Note: the PDK is modified. The flow below ran on ASAP7 with modified .lib files, in which the cells' delays, pin capacitances and power were randomly rescaled. The results are therefore not those of the original ASAP7. The other PDK files (.lef, .gds, wire RC) are unchanged.

===== config.mk =====
export PLATFORM = asap7
export DESIGN_NAME = act_requant_pack
export DESIGN_NICKNAME = d
export VERILOG_FILES = /design/src/rtl/act_requant_pack_pkg.sv /design/src/rtl/act_requant_pack_sync_fifo.sv /design/src/rtl/act_requant_pack.sv
export SDC_FILE = /design/constraint.sdc
export NUM_CORES = 2
export LEC_CHECK = 0
export BC_NLDM_LIB_FILES = /design/modified/asap7sc7p5t_AO_RVT_FF_nldm_211120.lib /design/modified/asap7sc7p5t_INVBUF_RVT_FF_nldm_220122.lib /design/modified/asap7sc7p5t_OA_RVT_FF_nldm_211120.lib /design/modified/asap7sc7p5t_SIMPLE_RVT_FF_nldm_211120.lib /design/modified/asap7sc7p5t_SEQ_RVT_FF_nldm_220123.lib
export BUFFER_PORTS_ARGS = -buffer_cell BUFx2_ASAP7_75t_R
export CAP_MARGIN = 20
export CORE_ASPECT_RATIO = 0.5
export CORE_MARGIN = 1.2
export CORE_UTILIZATION = 30
export CORNER = BC
export CTS_BUF_LIST = BUFx4_ASAP7_75t_R BUFx8_ASAP7_75t_R
export DETAILED_ROUTE_END_ITERATION = 6
export GPL_TIMING_DRIVEN = 0
export PLACE_DENSITY_LB_ADDON = 0.1
export SKIP_CTS_REPAIR_TIMING = 1
export SYNTH_ARGS = -nofsm -noshare
export SYNTH_HDL_FRONTEND = slang
export SYNTH_HIERARCHICAL = 1
export SYNTH_MINIMUM_KEEP_SIZE = 0
export SYNTH_SLANG_ARGS = --single-unit

===== constraint.sdc =====
# times in ps, capacitances in fF
create_clock -name clk -period 3400 [get_ports clk]
set_input_delay 680 -clock clk [delete_from_list [all_inputs] [get_ports clk]]
set_output_delay 680 -clock clk [all_outputs]
set_load 0.5 [all_outputs]

===== src/rtl/act_requant_pack_pkg.sv =====
// Shared types and int8 requantization helper for the activation requant/pack path.
package act_requant_pack_pkg;

   localparam int unsigned WORD_LANES = 4;
   localparam int unsigned PROD_W     = 48;

   localparam logic signed [7:0] INT8_MAX = 8'sd127;
   localparam logic signed [7:0] INT8_MIN = -8'sd128;

   typedef struct packed {
      logic [8*WORD_LANES-1:0] data;
      logic [2:0]              count;
      logic                    last;
   } word_t;

   // Round-half-up arithmetic shift, add zero point, clamp to int8.
   function automatic logic signed [7:0] requant(input logic signed [PROD_W-1:0] prod,
                                                 input logic        [4:0]        shift,
                                                 input logic signed [7:0]        zp);
      logic signed [PROD_W:0]   p;
      logic signed [PROD_W:0]   half;
      logic signed [PROD_W:0]   r;
      logic signed [PROD_W+1:0] q;
      p    = {prod[PROD_W-1], prod};
      half = (PROD_W+1)'(1) << (shift - 5'd1);
      if (shift == 5'd0) r = p;
      else               r = (p + half) >>> shift;
      q = {r[PROD_W], r} + (PROD_W+2)'(zp);
      if (q > (PROD_W+2)'(INT8_MAX))      return INT8_MAX;
      else if (q < (PROD_W+2)'(INT8_MIN)) return INT8_MIN;
      return q[7:0];
   endfunction

endpackage


===== src/rtl/act_requant_pack_sync_fifo.sv =====
// Parameterised synchronous FIFO; push and pop on one edge are both honoured, even when full.
module sync_fifo #(
   parameter int unsigned WIDTH = 8,
   parameter int unsigned DEPTH = 4
) (
   input  logic             clk,
   input  logic             rst_n,
   input  logic             push_i,
   input  logic [WIDTH-1:0] wdata_i,
   input  logic             pop_i,
   output logic [WIDTH-1:0] rdata_o,
   output logic             full_o,
   output logic             empty_o
);
   localparam int unsigned AW = $clog2(DEPTH);

   logic [WIDTH-1:0] mem_q [DEPTH];
   logic [AW:0]      wr_q, wr_d, rd_q, rd_d;
   logic             do_push, do_pop;

   // Pointers carry one extra wrap bit to tell full from empty.
   assign empty_o = (wr_q == rd_q);
   assign full_o  = (wr_q[AW] != rd_q[AW]) && (wr_q[AW-1:0] == rd_q[AW-1:0]);
   assign do_pop  = pop_i && !empty_o;
   assign do_push = push_i && (!full_o || do_pop);
   assign rdata_o = mem_q[rd_q[AW-1:0]];

   always_comb begin
      wr_d = do_push ? wr_q + {{AW{1'b0}}, 1'b1} : wr_q;
      rd_d = do_pop  ? rd_q + {{AW{1'b0}}, 1'b1} : rd_q;
   end

   always_ff @(posedge clk or negedge rst_n) begin
      if (!rst_n) begin
         wr_q <= '0;
         rd_q <= '0;
      end else begin
         wr_q <= wr_d;
         rd_q <= rd_d;
      end
   end

   always_ff @(posedge clk) begin
      if (do_push) mem_q[wr_q[AW-1:0]] <= wdata_i;
   end

endmodule


===== src/rtl/act_requant_pack.sv =====
// Requantizes a 32-bit activation stream to int8, packs LANES bytes per word and
// buffers words toward a ready/valid consumer; drops on a full FIFO are flagged sticky.
module act_requant_pack
   import act_requant_pack_pkg::*;
#(
   parameter int unsigned LANES      = WORD_LANES,
   parameter int unsigned FIFO_DEPTH = 4,
   parameter int unsigned SCALE_W    = 16
) (
   input  logic                    clk,
   input  logic                    reset,
   input  logic                    valid_in,
   input  logic signed [31:0]      data_in,
   input  logic [SCALE_W-1:0]      scale,
   input  logic [4:0]              shift,
   input  logic signed [7:0]       zero_point,
   input  logic                    flush,
   output logic                    out_valid,
   input  logic                    out_ready,
   output logic [8*LANES-1:0]      out_data,
   output logic [2:0]              out_count,
   output logic                    out_last,
   output logic                    overflow
);
   localparam int unsigned LW = $clog2(LANES);

   logic                     vld_p1_q, vld_p2_q;
   logic                     flush_pend_q, flush_pend_d;
   logic                     ovf_q, ovf_d;
   logic [2:0]               lane_cnt_q, lane_cnt_d;
   logic signed [PROD_W-1:0] prod_p1_q;
   logic [4:0]               shift_p1_q;
   logic signed [7:0]        zp_p1_q;
   logic signed [7:0]        byte_p2_q;
   logic [LANES-1:0][7:0]    lanes_q;

   word_t push_word, head_word;
   logic  push, pop, fifo_full, fifo_empty, full_word, resolve;

   always_ff @(posedge clk or negedge reset) begin
      if (!reset) begin
         vld_p1_q     <= 1'b0;
         vld_p2_q     <= 1'b0;
         lane_cnt_q   <= '0;
         flush_pend_q <= 1'b0;
         ovf_q        <= 1'b0;
      end else begin
         vld_p1_q     <= valid_in;
         vld_p2_q     <= vld_p1_q;
         lane_cnt_q   <= lane_cnt_d;
         flush_pend_q <= flush_pend_d;
         ovf_q        <= ovf_d;
      end
   end

   always_ff @(posedge clk) begin
      // Stage 1: widen and multiply, capture the per-sample requant settings
      if (valid_in) begin
         prod_p1_q  <= PROD_W'(data_in) * PROD_W'($signed({1'b0, scale}));
         shift_p1_q <= shift;
         zp_p1_q    <= zero_point;
      end
      // Stage 2: round, offset, saturate
      if (vld_p1_q) byte_p2_q <= requant(prod_p1_q, shift_p1_q, zp_p1_q);
      // Stage 3: lane packing
      if (vld_p2_q) lanes_q[lane_cnt_q[LW-1:0]] <= byte_p2_q;
   end

   always_comb begin
      full_word = vld_p2_q && (lane_cnt_q == 3'(LANES-1));
      // A flush waits until nothing is in flight or about to enter.
      resolve   = flush_pend_q && !valid_in && !vld_p1_q && !vld_p2_q;
      push      = full_word || (resolve && (lane_cnt_q != 3'd0));

      push_word       = '0;
      push_word.count = full_word ? 3'(LANES) : lane_cnt_q;
      push_word.last  = !full_word;
      for (int i = 0; i < LANES; i++) begin
         if (full_word && (i == LANES-1))  push_word.data[8*i +: 8] = byte_p2_q;
         else if (3'(i) < lane_cnt_q)      push_word.data[8*i +: 8] = lanes_q[i];
      end

      lane_cnt_d   = push ? 3'd0 : (vld_p2_q ? lane_cnt_q + 3'd1 : lane_cnt_q);
      flush_pend_d = resolve ? 1'b0 : (flush_pend_q | flush);
      ovf_d        = ovf_q | (push & fifo_full & ~pop);
   end

   assign pop = !fifo_empty && out_ready;

   sync_fifo #(
      .WIDTH ($bits(word_t)),
      .DEPTH (FIFO_DEPTH)
   ) u_fifo (
      .clk     (clk),
      .rst_n   (reset),
      .push_i  (push),
      .wdata_i (push_word),
      .pop_i   (pop),
      .rdata_o (head_word),
      .full_o  (fifo_full),
      .empty_o (fifo_empty)
   );

   assign out_valid = !fifo_empty;
   assign out_data  = fifo_empty ? '0   : head_word.data;
   assign out_count = fifo_empty ? 3'd0 : head_word.count;
   assign out_last  = !fifo_empty && head_word.last;
   assign overflow  = ovf_q;

endmodule


===== asap7_excerpts/config.mk =====
# Some lines of asap7/config.mk
# A value set with ?= is a default, which the design's own settings replace.
export DONT_USE_CELLS          = *x1p*_ASAP7* *xp*_ASAP7*
export DONT_USE_CELLS          += SDF* ICG*
export PLACE_DENSITY ?= 0.60
export MIN_ROUTING_LAYER       ?= M2
export MIN_CLK_ROUTING_LAYER   ?= M4
export MAX_ROUTING_LAYER       ?= M7

===== asap7_excerpts/tech.lef =====
# Some lines of asap7/lef/asap7_tech_1x_201209.lef
LAYER M2
  TYPE ROUTING ;
  DIRECTION HORIZONTAL ;
  WIDTH 0.018 ;
  PITCH 0.045 0.036 ;
END M2
LAYER M3
  TYPE ROUTING ;
  DIRECTION VERTICAL ;
  PITCH 0.036 ;
  WIDTH 0.018 ;
END M3
LAYER M4
  TYPE ROUTING ;
  DIRECTION HORIZONTAL ;
  PITCH 0.048 ;
  WIDTH 0.024 ;
END M4
LAYER M5
  TYPE ROUTING ;
  DIRECTION VERTICAL ;
  PITCH 0.048 ;
  WIDTH 0.024 ;
END M5
LAYER M6
  TYPE ROUTING ;
  DIRECTION HORIZONTAL ;
  PITCH 0.064 ;
  WIDTH 0.032 ;
END M6
LAYER M7
  TYPE ROUTING ;
  DIRECTION VERTICAL ;
  PITCH 0.064 ;
  WIDTH 0.032 ;
  TYPE ROUTING ;
  DIRECTION VERTICAL ;
END M7
# Some lines of asap7/lef/asap7sc7p5t_28_R_1x_220121a.lef
SITE asap7sc7p5t
  CLASS CORE ;
  SIZE 0.054 BY 0.270 ;
END asap7sc7p5t

===== asap7_excerpts/setRC.tcl =====
# Some lines of asap7/setRC.tcl
# kohm/um and fF/um, for estimates until the routed wires are extracted.
set_layer_rc -layer M2 -resistance 4.62311E-02 -capacitance 1.84542E-01
set_layer_rc -layer M3 -resistance 3.63251E-02 -capacitance 1.53955E-01
set_layer_rc -layer M4 -resistance 2.03083E-02 -capacitance 1.89434E-01
set_layer_rc -layer M5 -resistance 1.93005E-02 -capacitance 1.71593E-01
set_layer_rc -layer M6 -resistance 1.18619E-02 -capacitance 1.76146E-01
set_layer_rc -layer M7 -resistance 1.25311E-02 -capacitance 1.47030E-01
set_wire_rc -signal -resistance 3.23151E-02 -capacitance 1.73323E-01
set_wire_rc -clock -resistance 5.13971E-02 -capacitance 1.44549E-01

===== asap7_excerpts/modified/cells.lib =====
/* Modified .lib (not the original ASAP7 values) */
/* Excerpt of the modified library that the flow read. Cells: for some kinds of gate, the type with
   the most total area after synthesis. Some cells of the worst setup path after synthesis are
   included. Some of that path's arcs have their delay table, with only the index points near the
   path's slews and loads. Of an arc's conditions, only those that set its delay on the path are
   kept. The other tables are samples, cut to their first index points. Units and nominal
   conditions, the same in each file, are given once. Everything else is left out. */
/* /design/modified/asap7sc7p5t_AO_RVT_FF_nldm_211120.lib (modified) */
library (asap7sc7p5t_AO_RVT_FF_nldm_211120) {
  delay_model : table_lookup;
  capacitive_load_unit (1,ff);
  leakage_power_unit : "1pW";
  time_unit : "1ps";
  voltage_unit : "1V";
  nom_voltage : 0.77;
  lu_table_template (delay_template_7x7_x1) {
    variable_1 : input_net_transition;
    variable_2 : total_output_net_capacitance;
  }
  cell (AO21x1_ASAP7_75t_R) {
    area : 0.08748;
    leakage_power () {
      value : 159.929;
    }
    pin (Y) {
      direction : output;
      function : "(A1 * A2) + (B)";
    }
    pin (A1) {
      direction : input;
      capacitance : 0.477406;
      rise_capacitance : 0.477406;
      fall_capacitance : 0.47093;
    }
    pin (A2) {
      direction : input;
      capacitance : 0.488313;
      rise_capacitance : 0.488313;
      fall_capacitance : 0.488181;
    }
    pin (B) {
      direction : input;
      capacitance : 0.488537;
      rise_capacitance : 0.48265;
      fall_capacitance : 0.488537;
    }
  }
  cell (AO221x1_ASAP7_75t_R) {
    area : 0.1458;
    pin (Y) {
      direction : output;
      function : "(A1 * A2) + (B1 * B2) + (C)";
      timing () {
        related_pin : "B2";
        timing_sense : positive_unate;
        timing_type : combinational;
        when : "(A1 * !A2 * B1 * !C)";
        cell_fall (delay_template_7x7_x1) {
          index_1 ("10, 20");
          index_2 ("0.72, 1.44");
          values ( \
            "22.8829, 25.714", \
            "26.1216, 28.9375" \
          );
        }
      }
    }
    pin (A1) {
      direction : input;
      capacitance : 0.403786;
      rise_capacitance : 0.397998;
      fall_capacitance : 0.403786;
    }
    pin (A2) {
      direction : input;
      capacitance : 0.377463;
      rise_capacitance : 0.375273;
      fall_capacitance : 0.377463;
    }
    pin (B1) {
      direction : input;
      capacitance : 0.439235;
      rise_capacitance : 0.439224;
      fall_capacitance : 0.439235;
    }
    pin (B2) {
      direction : input;
      capacitance : 0.413941;
      rise_capacitance : 0.413941;
      fall_capacitance : 0.410033;
    }
    pin (C) {
      direction : input;
      capacitance : 0.411497;
      rise_capacitance : 0.40555;
      fall_capacitance : 0.411497;
    }
  }
}
/* /design/modified/asap7sc7p5t_INVBUF_RVT_FF_nldm_220122.lib (modified) */
library (asap7sc7p5t_INVBUF_RVT_FF_nldm_211120) {
  lu_table_template (delay_template_7x7_x1) {
    variable_1 : input_net_transition;
    variable_2 : total_output_net_capacitance;
  }
  cell (BUFx2_ASAP7_75t_R) {
    area : 0.0729;
    leakage_power () {
      value : 135.687;
    }
    pin (Y) {
      direction : output;
      function : "A";
      timing () {
        related_pin : "A";
        timing_sense : positive_unate;
        timing_type : combinational;
        cell_fall (delay_template_7x7_x1) {
          index_1 ("5, 10, 20, 40");
          index_2 ("1.44, 2.88, 5.76, 11.52");
          values ( \
            "15.1365, 17.6342, 21.9457, 29.7902", \
            "16.9873, 19.487, 23.7654, 31.6075", \
            "20.5192, 23.0287, 27.3102, 35.1046", \
            "25.8918, 28.5475, 32.975, 40.8718" \
          );
        }
      }
    }
    pin (A) {
      direction : input;
      capacitance : 0.55396;
      rise_capacitance : 0.55396;
      fall_capacitance : 0.553638;
    }
  }
  cell (INVx1_ASAP7_75t_R) {
    area : 0.04374;
    leakage_power () {
      value : 69.1463;
    }
    pin (Y) {
      direction : output;
      function : "!A";
      timing () {
        related_pin : "A";
        timing_sense : negative_unate;
        timing_type : combinational;
        cell_rise (delay_template_7x7_x1) {
          index_1 ("20, 40");
          index_2 ("0.72, 1.44, 2.88");
          values ( \
            "11.7266, 15.5987, 21.7003", \
            "15.6365, 20.7714, 28.9449" \
          );
        }
      }
    }
    pin (A) {
      direction : input;
      capacitance : 0.765762;
      rise_capacitance : 0.765719;
      fall_capacitance : 0.765762;
    }
  }
}
/* /design/modified/asap7sc7p5t_OA_RVT_FF_nldm_211120.lib (modified) */
library (asap7sc7p5t_OA_RVT_FF_nldm_211120) {
  lu_table_template (delay_template_7x7_x1) {
    variable_1 : input_net_transition;
    variable_2 : total_output_net_capacitance;
  }
  cell (OA21x2_ASAP7_75t_R) {
    area : 0.10206;
    leakage_power () {
      value : 235.602;
    }
    pin (Y) {
      direction : output;
      function : "(A1 * B) + (A2 * B)";
      timing () {
        related_pin : "A2";
        timing_sense : positive_unate;
        timing_type : combinational;
        cell_rise (delay_template_7x7_x1) {
          index_1 ("5, 10");
          index_2 ("1.44, 2.88");
          values ( \
            "19.0179, 22.1921", \
            "20.7408, 23.9145" \
          );
        }
      }
    }
    pin (A1) {
      direction : input;
      capacitance : 0.457584;
      rise_capacitance : 0.451489;
      fall_capacitance : 0.457584;
    }
    pin (A2) {
      direction : input;
      capacitance : 0.479883;
      rise_capacitance : 0.479883;
      fall_capacitance : 0.479832;
    }
    pin (B) {
      direction : input;
      capacitance : 0.470878;
      rise_capacitance : 0.470878;
      fall_capacitance : 0.465646;
    }
  }
}
/* /design/modified/asap7sc7p5t_SIMPLE_RVT_FF_nldm_211120.lib (modified) */
library (asap7sc7p5t_SIMPLE_RVT_FF_nldm_250407) {
  lu_table_template (delay_template_7x7) {
    variable_1 : input_net_transition;
    variable_2 : total_output_net_capacitance;
  }
  power_lut_template (power_template_7x7) {
    variable_1 : input_transition_time;
    variable_2 : total_output_net_capacitance;
  }
  cell (AND2x2_ASAP7_75t_R) {
    area : 0.08748;
    cell_leakage_power : 139.826;
    leakage_power () {
      value : 139.826;
    }
    pin (Y) {
      direction : output;
      function : "(A * B)";
      timing () {
        related_pin : "B";
        timing_sense : positive_unate;
        timing_type : combinational;
        cell_fall (delay_template_7x7) {
          index_1 ("20, 40");
          index_2 ("1.44, 2.88");
          values ( \
            "16.8926, 18.8979", \
            "21.2216, 23.3537" \
          );
        }
      }
      internal_power () {
        related_pin : "B";
        rise_power (power_template_7x7) {
          index_1 ("5, 10");
          index_2 ("1.44, 2.88, 5.76");
          values ( \
            "0.941283, 0.972716, 1.00297", \
            "0.927049, 0.954525, 0.98784" \
          );
        }
      }
    }
    pin (A) {
      direction : input;
      capacitance : 0.559872;
      rise_capacitance : 0.559872;
      fall_capacitance : 0.548694;
    }
    pin (B) {
      direction : input;
      capacitance : 0.571241;
      rise_capacitance : 0.570378;
      fall_capacitance : 0.571241;
    }
  }
  cell (FAx1_ASAP7_75t_R) {
    area : 0.20412;
    cell_leakage_power : 257.411;
    leakage_power () {
      value : 257.411;
    }
    pin (CON) {
      direction : output;
      function : "(!A * !B) + (!A * !CI) + (!B * !CI)";
      internal_power () {
        related_pin : "CI";
        rise_power (power_template_7x7) {
          index_1 ("5, 10, 20");
          index_2 ("0.72, 1.44, 2.88");
          values ( \
            "0.811866, 0.817458, 0.821576", \
            "0.799919, 0.808687, 0.81626", \
            "0.781119, 0.793908, 0.806314" \
          );
        }
      }
    }
    pin (SN) {
      direction : output;
      function : "(A * B * !CI) + (A * !B * CI) + (!A * B * CI) + (!A * !B * !CI)";
      timing () {
        related_pin : "CON";
        timing_sense : negative_unate;
        timing_type : combinational_fall;
        when : "(A * B * !CI)";
        cell_fall (delay_template_7x7) {
          index_1 ("20, 40, 80");
          index_2 ("1.44, 2.88");
          values ( \
            "21.6665, 29.193", \
            "27.6432, 37.5722", \
            "34.9269, 48.241" \
          );
        }
      }
    }
    pin (A) {
      direction : input;
      capacitance : 1.92068;
      rise_capacitance : 1.92068;
      fall_capacitance : 1.91892;
    }
    pin (B) {
      direction : input;
      capacitance : 2.10746;
      rise_capacitance : 2.10439;
      fall_capacitance : 2.10746;
    }
    pin (CI) {
      direction : input;
      capacitance : 1.55221;
      rise_capacitance : 1.5501;
      fall_capacitance : 1.55221;
    }
  }
  cell (NAND2x1_ASAP7_75t_R) {
    area : 0.08748;
    cell_leakage_power : 99.311;
    leakage_power () {
      value : 99.311;
    }
    pin (Y) {
      direction : output;
      function : "(!A) + (!B)";
      timing () {
        related_pin : "A";
        timing_sense : negative_unate;
        timing_type : combinational;
        cell_rise (delay_template_7x7) {
          index_1 ("5, 10, 20");
          index_2 ("0.72, 1.44, 2.88");
          values ( \
            "7.36719, 9.26934, 12.9668", \
            "8.92428, 10.8378, 14.5605", \
            "11.6796, 13.9564, 17.8258" \
          );
        }
      }
    }
    pin (A) {
      direction : input;
      capacitance : 0.863184;
      rise_capacitance : 0.863184;
      fall_capacitance : 0.836248;
    }
    pin (B) {
      direction : input;
      capacitance : 0.86444;
      rise_capacitance : 0.863152;
      fall_capacitance : 0.86444;
    }
  }
  cell (NOR2x1_ASAP7_75t_R) {
    area : 0.08748;
    cell_leakage_power : 88.076;
    leakage_power () {
      value : 88.076;
    }
    pin (Y) {
      direction : output;
      function : "(!A * !B)";
      timing () {
        related_pin : "A";
        timing_sense : negative_unate;
        timing_type : combinational;
        cell_rise (delay_template_7x7) {
          index_1 ("5, 10");
          index_2 ("0.72, 1.44, 2.88");
          values ( \
            "9.33562, 11.9348, 17.0185", \
            "11.0125, 13.6947, 18.8038" \
          );
        }
      }
    }
    pin (A) {
      direction : input;
      capacitance : 0.969602;
      rise_capacitance : 0.936948;
      fall_capacitance : 0.969602;
    }
    pin (B) {
      direction : input;
      capacitance : 0.982729;
      rise_capacitance : 0.982729;
      fall_capacitance : 0.980985;
    }
  }
  cell (OR3x1_ASAP7_75t_R) {
    area : 0.08748;
    cell_leakage_power : 139.061;
    leakage_power () {
      value : 139.061;
    }
    pin (Y) {
      direction : output;
      function : "(A) + (B) + (C)";
    }
    pin (A) {
      direction : input;
      capacitance : 0.496808;
      rise_capacitance : 0.496808;
      fall_capacitance : 0.495875;
    }
    pin (B) {
      direction : input;
      capacitance : 0.466022;
      rise_capacitance : 0.45711;
      fall_capacitance : 0.466022;
    }
    pin (C) {
      direction : input;
      capacitance : 0.491164;
      rise_capacitance : 0.481204;
      fall_capacitance : 0.491164;
    }
  }
  cell (OR4x1_ASAP7_75t_R) {
    area : 0.10206;
    pin (Y) {
      direction : output;
      function : "(A) + (B) + (C) + (D)";
      timing () {
        related_pin : "B";
        timing_sense : positive_unate;
        timing_type : combinational;
        cell_fall (delay_template_7x7) {
          index_1 ("5, 10, 20");
          index_2 ("0.72, 1.44, 2.88");
          values ( \
            "34.8941, 39.1323, 46.0439", \
            "36.2881, 40.5151, 47.4256", \
            "39.4345, 43.6509, 50.5646" \
          );
        }
      }
    }
    pin (A) {
      direction : input;
      capacitance : 0.499267;
      rise_capacitance : 0.499267;
      fall_capacitance : 0.498089;
    }
    pin (B) {
      direction : input;
      capacitance : 0.46637;
      rise_capacitance : 0.457629;
      fall_capacitance : 0.46637;
    }
    pin (C) {
      direction : input;
      capacitance : 0.465374;
      rise_capacitance : 0.455746;
      fall_capacitance : 0.465374;
    }
    pin (D) {
      direction : input;
      capacitance : 0.479137;
      rise_capacitance : 0.468669;
      fall_capacitance : 0.479137;
    }
  }
  cell (TIEHIx1_ASAP7_75t_R) {
    area : 0.04374;
    cell_leakage_power : 1.46159;
    leakage_power () {
      value : 1.46159;
    }
    pin (H) {
      direction : output;
      function : "1";
    }
  }
  cell (XNOR2x2_ASAP7_75t_R) {
    area : 0.16038;
    cell_leakage_power : 290.206;
    leakage_power () {
      value : 290.206;
    }
    pin (Y) {
      direction : output;
      function : "(A * B) + (!A * !B)";
      timing () {
        related_pin : "B";
        timing_sense : non_unate;
        timing_type : combinational;
        cell_rise (delay_template_7x7) {
          index_1 ("5, 10, 20");
          index_2 ("1.44, 2.88");
          values ( \
            "28.5954, 31.8004", \
            "30.6647, 33.8599", \
            "34.379, 37.5723" \
          );
        }
      }
    }
    pin (A) {
      direction : input;
      capacitance : 0.952371;
      rise_capacitance : 0.94673;
      fall_capacitance : 0.952371;
    }
    pin (B) {
      direction : input;
      capacitance : 0.892619;
      rise_capacitance : 0.892619;
      fall_capacitance : 0.808031;
    }
  }
}
/* /design/modified/asap7sc7p5t_SEQ_RVT_FF_nldm_220123.lib (modified) */
library (asap7sc7p5t_SEQ_RVT_FF_nldm_220123) {
  lu_table_template (delay_template_7x7) {
    variable_1 : input_net_transition;
    variable_2 : total_output_net_capacitance;
  }
  power_lut_template (passive_power_template_7x1) {
    variable_1 : input_transition_time;
  }
  cell (DFFHQNx1_ASAP7_75t_R) {
    area : 0.2916;
    leakage_power () {
      value : 180.838;
    }
    pin (QN) {
      direction : output;
      function : "IQN";
      timing () {
        related_pin : "CLK";
        timing_sense : non_unate;
        timing_type : rising_edge;
        cell_rise (delay_template_7x7) {
          index_1 ("5, 10, 20");
          index_2 ("0.72, 1.44");
          values ( \
            "36.7928, 40.424", \
            "38.5073, 42.095", \
            "41.302, 44.9353" \
          );
        }
      }
    }
    pin (CLK) {
      direction : input;
      capacitance : 0.428048;
      rise_capacitance : 0.424308;
      fall_capacitance : 0.428048;
      internal_power () {
        when : "(!D * !QN)";
        fall_power (passive_power_template_7x1) {
          index_1 ("5, 10");
          values ( \
            "0.678842, 0.673363" \
          );
        }
      }
    }
    pin (D) {
      direction : input;
      capacitance : 0.509507;
      rise_capacitance : 0.509507;
      fall_capacitance : 0.50779;
    }
    ff (IQN,IQNN) {
      clocked_on : "CLK";
      next_state : "!D";
    }
  }
}

The following results are with the modified .lib, not the original.
Word level (Yosys, flattened, before mapping)
Memories as Yosys holds them, arrays and structs flattened.
Cells that the tools add are included.

storage, ports and cells
  memories kept = 1
  bits in latches = 0
  bits in writable memories = 144
  input bits = 66
  output and inout port bits = 38
  word-level logic and storage cells = 88
  bits in read-only memories = 0
  flip-flop bits (word level) = 114

memories
  name          words  width  rd ports  clocked after memory_dff  wr ports  RTL line                          RTL
  u_fifo.mem_q  4      36     1         0                         1         act_requant_pack_sync_fifo.sv:17  logic [WIDTH-1:0] mem_q [DEPTH];

operators by class
  $mul = 1
  div/mod/pow operators = 0
  bitwise gates (word level) = 5
  reductions and logical operators = 22
  eq/ne operators = 4
  add/subtract/negate cells = 6
  multiplexer cells = 24
  $lt $le $gt $ge = 8
  shift operators = 2

operators by type and width
  kind                                                  count
  two-way mux 49 bit                                    2
  two-way mux 8 bit                                     9
  adder 49 x 8 -> 50 bit                                1
  > comparator 50 x 8 -> 1 bit (second input constant)  1
  < comparator 50 x 8 -> 1 bit (second input constant)  1
  adder 48 x 49 -> 49 bit                               1
  left shift 1 x 5 -> 49 bit (first input constant)     1
  >>> shifter 49 x 5 -> 49 bit                          1
  multiplier 32 x 17 -> 48 bit                          1
  bitwise mux 32 bit                                    1
  two-way mux 32 bit                                    1
  demux 8 bit (select 2 bit)                            1
  two-way mux 3 bit                                     4
  logical AND 1 bit                                     11
  adder 3 x 1 -> 3 bit (second input constant)          3
  zero test 1 bit                                       6
  < comparator 1 x 3 -> 1 bit (first input constant)    2
  < comparator 2 x 3 -> 1 bit (first input constant)    2
  two-way mux 1 bit                                     6
  zero test 5 bit                                       1
  subtractor 5 x 1 -> 5 bit (second input constant)     1
  equality test 3 x 2 -> 1 bit (second input constant)  1
  equality test 3 bit                                   1
  < comparator 2 x 3 -> 1 bit (second input constant)   1
  9 further kinds                                       12

Logic depth before layout (Yosys ltp)
  depth in word-level cells = 12
  gate-level depth with buffers = 46
  gate-level depth less buffers = 43

By module
Netlist, hierarchy kept.

by module, submodules not included
  module            cells each  seq. area each (sq um)  times used  area each (sq um)
  act_requant_pack  4940        32.105                  1           537.973
  sync_fifo         868         44.265                  1           102.527

Worst setup path after synthesis
OpenSTA, ideal clock, no wires.

  path type = input-to-reg
  from = input data_in[1]
  to = register prod_p1_q[47]
  stages = 46
  path slack = 1321.5 ps
  arrival time = 2061.9 ps
  library setup time = 16.6 ps
  buffers on the path = 3
  required time = 3383.4 ps
  cell sequence = BUFx2 -> BUFx2 -> BUFx2 -> AND2x2 -> FAx1 -> INVx1 -> FAx1 -> XOR2x2 -> XOR2x2 -> FAx1 -> INVx1 -> FAx1 -> INVx1 -> FAx1 -> INVx1 -> FAx1 -> INVx1 -> FAx1 -> [... 10 more ...] -> AND4x1 -> AO211x2 -> AO221x1 -> AND4x1 -> OR5x1 -> AND4x1 -> MAJx2 -> MAJx2 -> MAJx2 -> MAJx2 -> OA21x2 -> MAJx2 -> AO221x1 -> OA211x2 -> OR4x1 -> OA211x2 -> XNOR2x2 -> OA21x2

on the way
  longest elaborated chain between the ends = 1

RTL lines
  what                          RTL line                RTL
  start: declaration            act_requant_pack.sv:13  input logic signed [31:0] data_in,
  multiplier 32 x 17 -> 48 bit  act_requant_pack.sv:59  prod_p1_q <= PROD_W'(data_in) * PROD_W'($signed({1'b0, scale}));
  end signal: assignment        act_requant_pack.sv:59
  end: declaration              act_requant_pack.sv:31  logic signed [PROD_W-1:0] prod_p1_q;

Every way passes these cells.
A chain may end at the register's enable or synchronous reset.

Final worst setup path
  from = input scale[5]
  to = register prod_p1_q[47]

on the way
  longest elaborated chain between the ends = 1

RTL lines
  what                          RTL line                RTL
  start: declaration            act_requant_pack.sv:14  input logic [SCALE_W-1:0] scale,
  multiplier 32 x 17 -> 48 bit  act_requant_pack.sv:59

Every way passes these cells.

Cells and area after synthesis, for the excerpt's cell types
cells by type
  library cell      count  area of all instances (sq um)
  FAx1              467    95.324
  DFFHQNx1          245    71.442
  AND2x2            723    63.248
  INVx1             1052   46.014
  XNOR2x2           259    41.538
  AO21x1            391    34.205
  BUFx2             350    25.515
  NAND2x1           271    23.707
  OA21x2            213    21.739
  OR3x1             188    16.446
  NOR2x1            168    14.697
  OR4x1             91     9.287
  AO221x1           34     4.957
  TIEHIx1           2      0.087
  other types (37)  1354   172.292
  all cells         5808   640.499

Cell delays on the worst setup path before layout
OpenSTA, ideal clock, no wires.

start of the path
  path type = input-to-reg
  input arrival = 680.0 ps

arcs
  library cell       timing arc  edges       input transition (ps)  fanout  load capacitance (fF)  cell delay (ps)  output arrival (ps)
  BUFx2              A->Y        fall->fall  0.0                    8       4.66                   18.5             698.5
  BUFx2              A->Y        fall->fall  16.6                   10      6.57                   27.2             725.7
  BUFx2              A->Y        fall->fall  21.8                   10      5.91                   28.0             753.7
  AND2x2             B->Y        fall->fall  20.2                   1       1.92                   17.6             771.3
  FAx1               A->CON      fall->rise  7.7                    1       0.77                   23.3             794.6
  INVx1              A->Y        rise->fall  39.3                   1       1.92                   20.0             814.5
  FAx1               A->CON      fall->rise  24.6                   2       2.12                   40.7             855.2
  FAx1               CON->SN     rise->fall  63.4                   2       1.93                   35.9             891.2
  XOR2x2             B->Y        fall->rise  56.3                   2       1.37                   49.8             940.9
  XOR2x2             A->Y        rise->rise  14.0                   1       1.55                   36.9             977.8
  FAx1               CI->SN      rise->fall  13.2                   1       0.77                   45.2             1023.0
  INVx1              A->Y        fall->rise  31.3                   1       2.10                   21.9             1044.9
  [... 23 more ...]  n/a         n/a         n/a                    n/a     n/a                    n/a              n/a
  MAJx2              C->Y        fall->fall  10.9                   1       1.01                   31.5             1726.0
  MAJx2              C->Y        fall->fall  15.4                   2       1.89                   35.6             1761.5
  MAJx2              C->Y        fall->fall  18.7                   1       1.01                   34.4             1796.0
  MAJx2              C->Y        fall->fall  14.6                   2       1.41                   33.9             1829.9
  OA21x2             A1->Y       fall->fall  16.6                   2       1.96                   25.5             1855.4
  MAJx2              C->Y        fall->fall  11.9                   2       1.25                   32.5             1887.9
  AO221x1            B2->Y       fall->fall  15.8                   1       0.32                   23.2             1911.1
  OA211x2            B->Y        fall->fall  8.5                    3       1.84                   34.4             1945.4
  OR4x1              B->Y        fall->fall  16.4                   1       0.32                   36.0             1981.4
  OA211x2            B->Y        fall->fall  11.5                   1       0.81                   32.9             2014.3
  XNOR2x2            B->Y        fall->rise  12.1                   1       0.48                   29.3             2043.6
  OA21x2             A2->Y       rise->rise  8.7                    1       0.51                   18.2             2061.9

at the end point
  arrival time = 2061.9 ps
  required time = 3383.4 ps
  path slack = 1321.5 ps

The following results are with the modified .lib, not the original.
==> flow_summary.ini <==
[outcome]
status = complete, no violations

[timing]
finClkSkew_ps = 8.678
hold_viol = 0
relSlewSlack = 0.2184
fin_tns_setup_ps = 0
post-route-min-period_ps = 2161
period_share = 0.6355
max_slew.worst_pin.slew_ps = 250.1
grt_setup_unrepaired = false
finalSetupViolCount = 0
slew_violations = 0
fmaxAchievable_mhz = 462.8

[placed_design]
gp_congestion = 0.6224
portBuffers = 67
place_area_sq_um = 656.4
dp_hpwl_microns = 17830

[yosys]
synth_seq_cells = 258
yosysSeqAreaShare = 0.1192
synthDistinctLibCells = 51
synth_cells = 5808
ys.flop_type = DFFHQNx1
yosysWarnings = 33
synth_area_leaders = FAx1 15%, DFFHQNx1 11%, AND2x2 9.9%, INVx1 7.2%, XNOR2x2 6.5%
synth.most_common_cell = INVx1
synth_top_area_frac = 0.1488
ys_async_sr_fraction = 0.05039
syn-mean-instance-area_sq_um = 0.1103
synthTopCellsByCount = 1052 x INVx1, 723 x AND2x2, 467 x FAx1
syn_area_sq_um = 640.5
synth_area_leader_cell = FAx1

[drt]
drtAntennaViolNets = 0
drt-m2-wl_microns = 8809
vias = 51690
drtIter0Drc = 1334
vias_per_cell = 8.200
drt_pre_antenna_iters = 4
wl_per_cell_microns = 3.387
wirelength_microns = 21350
drc = 0
route.m3.wl_microns = 10500
wl_m4_microns = 1513

[critical_path]
reg2reg_depth = 32
critical_path_class = in2reg
critPathMaxStageDelay_ps = 176
critPathMaxFanout = 10
crit_path_top_delay_cell = FAx1
cp.required_ps = 3475
cp_data_arrival_time_ps = 2236
start_kind = input pin
crit_top_cell = FAx1
reg2reg_to = byte_p2_q[0]$_DFFE_PP_
rrSetupSlack_ps = 2146
endpoint_kind = flip-flop
rr_startpoint = shift_p1_q[3]$_DFFE_PP_

[clock_network]
cts_root_buf = BUFx8
cts_tree = done
cts_sinks = 258
path_clk_slew_ps = 17
numCtsBuffers = 30
clk_latency_ps = 82
htreeDepth = 1
clockBufferDepth = 3

[power_and_ir_drop]
peakVddDrop_mv = 3.105
leakagePower_nw = 797.8
powerDensity_nw_per_um2 = 4917

[floorplan]
die_area_sq_um = 2376
start_util = 0.3028
io_pins = 104
dieHeight_microns = 35.07
core_area_sq_um = 2115
fp.dieW_microns = 67.75
rows = 120

[worst_hold_path]
hold_path.class = reg2reg
whs_endpoint = lanes_q[18]$_DFFE_PP_
worstHoldPathCells = 1
min_from = lanes_q[18]$_DFFE_PP_

[layout]
final_core_util = 0.3142
antenna_cells = 0
layout.nets = 6451
fillers = 10600
finalInstanceArea_sq_um = 664.5
drive_above_1_share = 0.3692
area_growth_pct = 3.749

[run]
max-cap-violations = 0

[global_route]
grt_pass1_wl_microns = 30480
grt_pass1_vias = 46570
gr-total-overflow = 0
grt_max_degree = 17
grt.total_usage = 0.1051
[cell usage in the layout (no fill, tap or decap), types with 125 or more instances in the layout]
master	count
AND2x2	723
XNOR2x2	259
OA21x2	213
NOR2x1	168
FAx1	467
AO21x1	391
INVx1	1054
BUFx2	417
DFFHQNx1	245
NAND2x1	271
OR3x1	188
AND3x1	291
OA211x2	125
[kinds of logic after synthesis]
group,synth area share
other cells,0.0001366
fa+ha+maj,0.1570
compound gates,0.2270
simple gates,0.2937
flops,0.1192
xor+xnor,0.08593
buf+inv,0.1170
[critical path, delay by kind of cell]
family	cells	cell delay, ps
AO/OA/AOI/OAI	11	372
adder cells (fa/ha/maj)	11	624
buffers and inverters	9	250
AND/OR/NAND/NOR	8	254
XOR/XNOR	1	30
[cell type report]
type                            count  area, sq um  area share
Clock inverter                     15        1.137    0.001711
Inverter                         1053        46.10     0.06938
Tap cell                          362        10.56     0.01589
Multi-Input combinational cell   4113        489.1      0.7360
Timing Repair Buffer               67        4.884    0.007350
Sequential cell                   258        76.37      0.1149
Buffer                            382        28.84     0.04340
Tie cell                           13       0.5686   0.0008557
Clock buffer                       41        6.955     0.01047
[power by group]
group / total (mW) / switching (mW) / leakage [nW] / internal [mW]
clock: 0.120 / 0.0418 / 10.5 / 0.0779
sequential: 0.250 / 0.0395 / 47.1 / 0.210
combinational: 2.90 / 0.991 / 740 / 1.91
total: 3.27 / 1.07 / 798 / 2.19
[per-layer routing]
layer / up-vias / track usage / part of all wire
M7: - / 0.0008870 / 0.00098
M6: 6 / 0.00002561 / 0.000047
M5: 6 / 0.01536 / 0.024
M4: 318 / 0.02014 / 0.071
M3: 2804 / 0.2197 / 0.49
M2: 30340 / 0.2524 / 0.41
M1: 18220 / - / -
[through the flow]
step / setup WS, ps / cells / total power [mW] / hold WS [ps]
2_1_floorplan: 1322 / 5819 / 2.887 / 38.25
3_3_place_gp: 1160 / 6248 / 3.144 / 39.18
3_5_place_dp: 1155 / 6248 / 3.158 / 39.49
4_1_cts: 1260 / 6304 / 3.278 / 35.73
5_1_grt: 1199 / 6304 / 3.391 / 40.46
6_report: 1239 / 6304 / 3.268 / 39.41
[worst max path at each step]
stage	start	cells after the start	endpoint
final	scale[5]	40	prod_p1_q[47]$_DFFE_PP_
after global routing	scale[5]	40	prod_p1_q[47]$_DFFE_PP_
after global placement	scale[5]	40	prod_p1_q[47]$_DFFE_PP_
after floorplan	data_in[1]	46	prod_p1_q[47]$_DFFE_PP_
after detailed placement	scale[5]	40	prod_p1_q[47]$_DFFE_PP_
after CTS	scale[5]	40	prod_p1_q[47]$_DFFE_PP_
[state kept, by name, summed over array words and instances (netlist names)]
register,cells
u_fifo/rd_q,3
lanes_q,32
overflow,1
flush_pend_q,1
u_fifo/wr_q,3
vld_p2_q,1
zp_p1_q,8
u_fifo/mem_q,144
shift_p1_q,5
vld_p1_q,1
lane_cnt_q,3
prod_p1_q,48
byte_p2_q,8
Power figures use the tool's default switching activity.
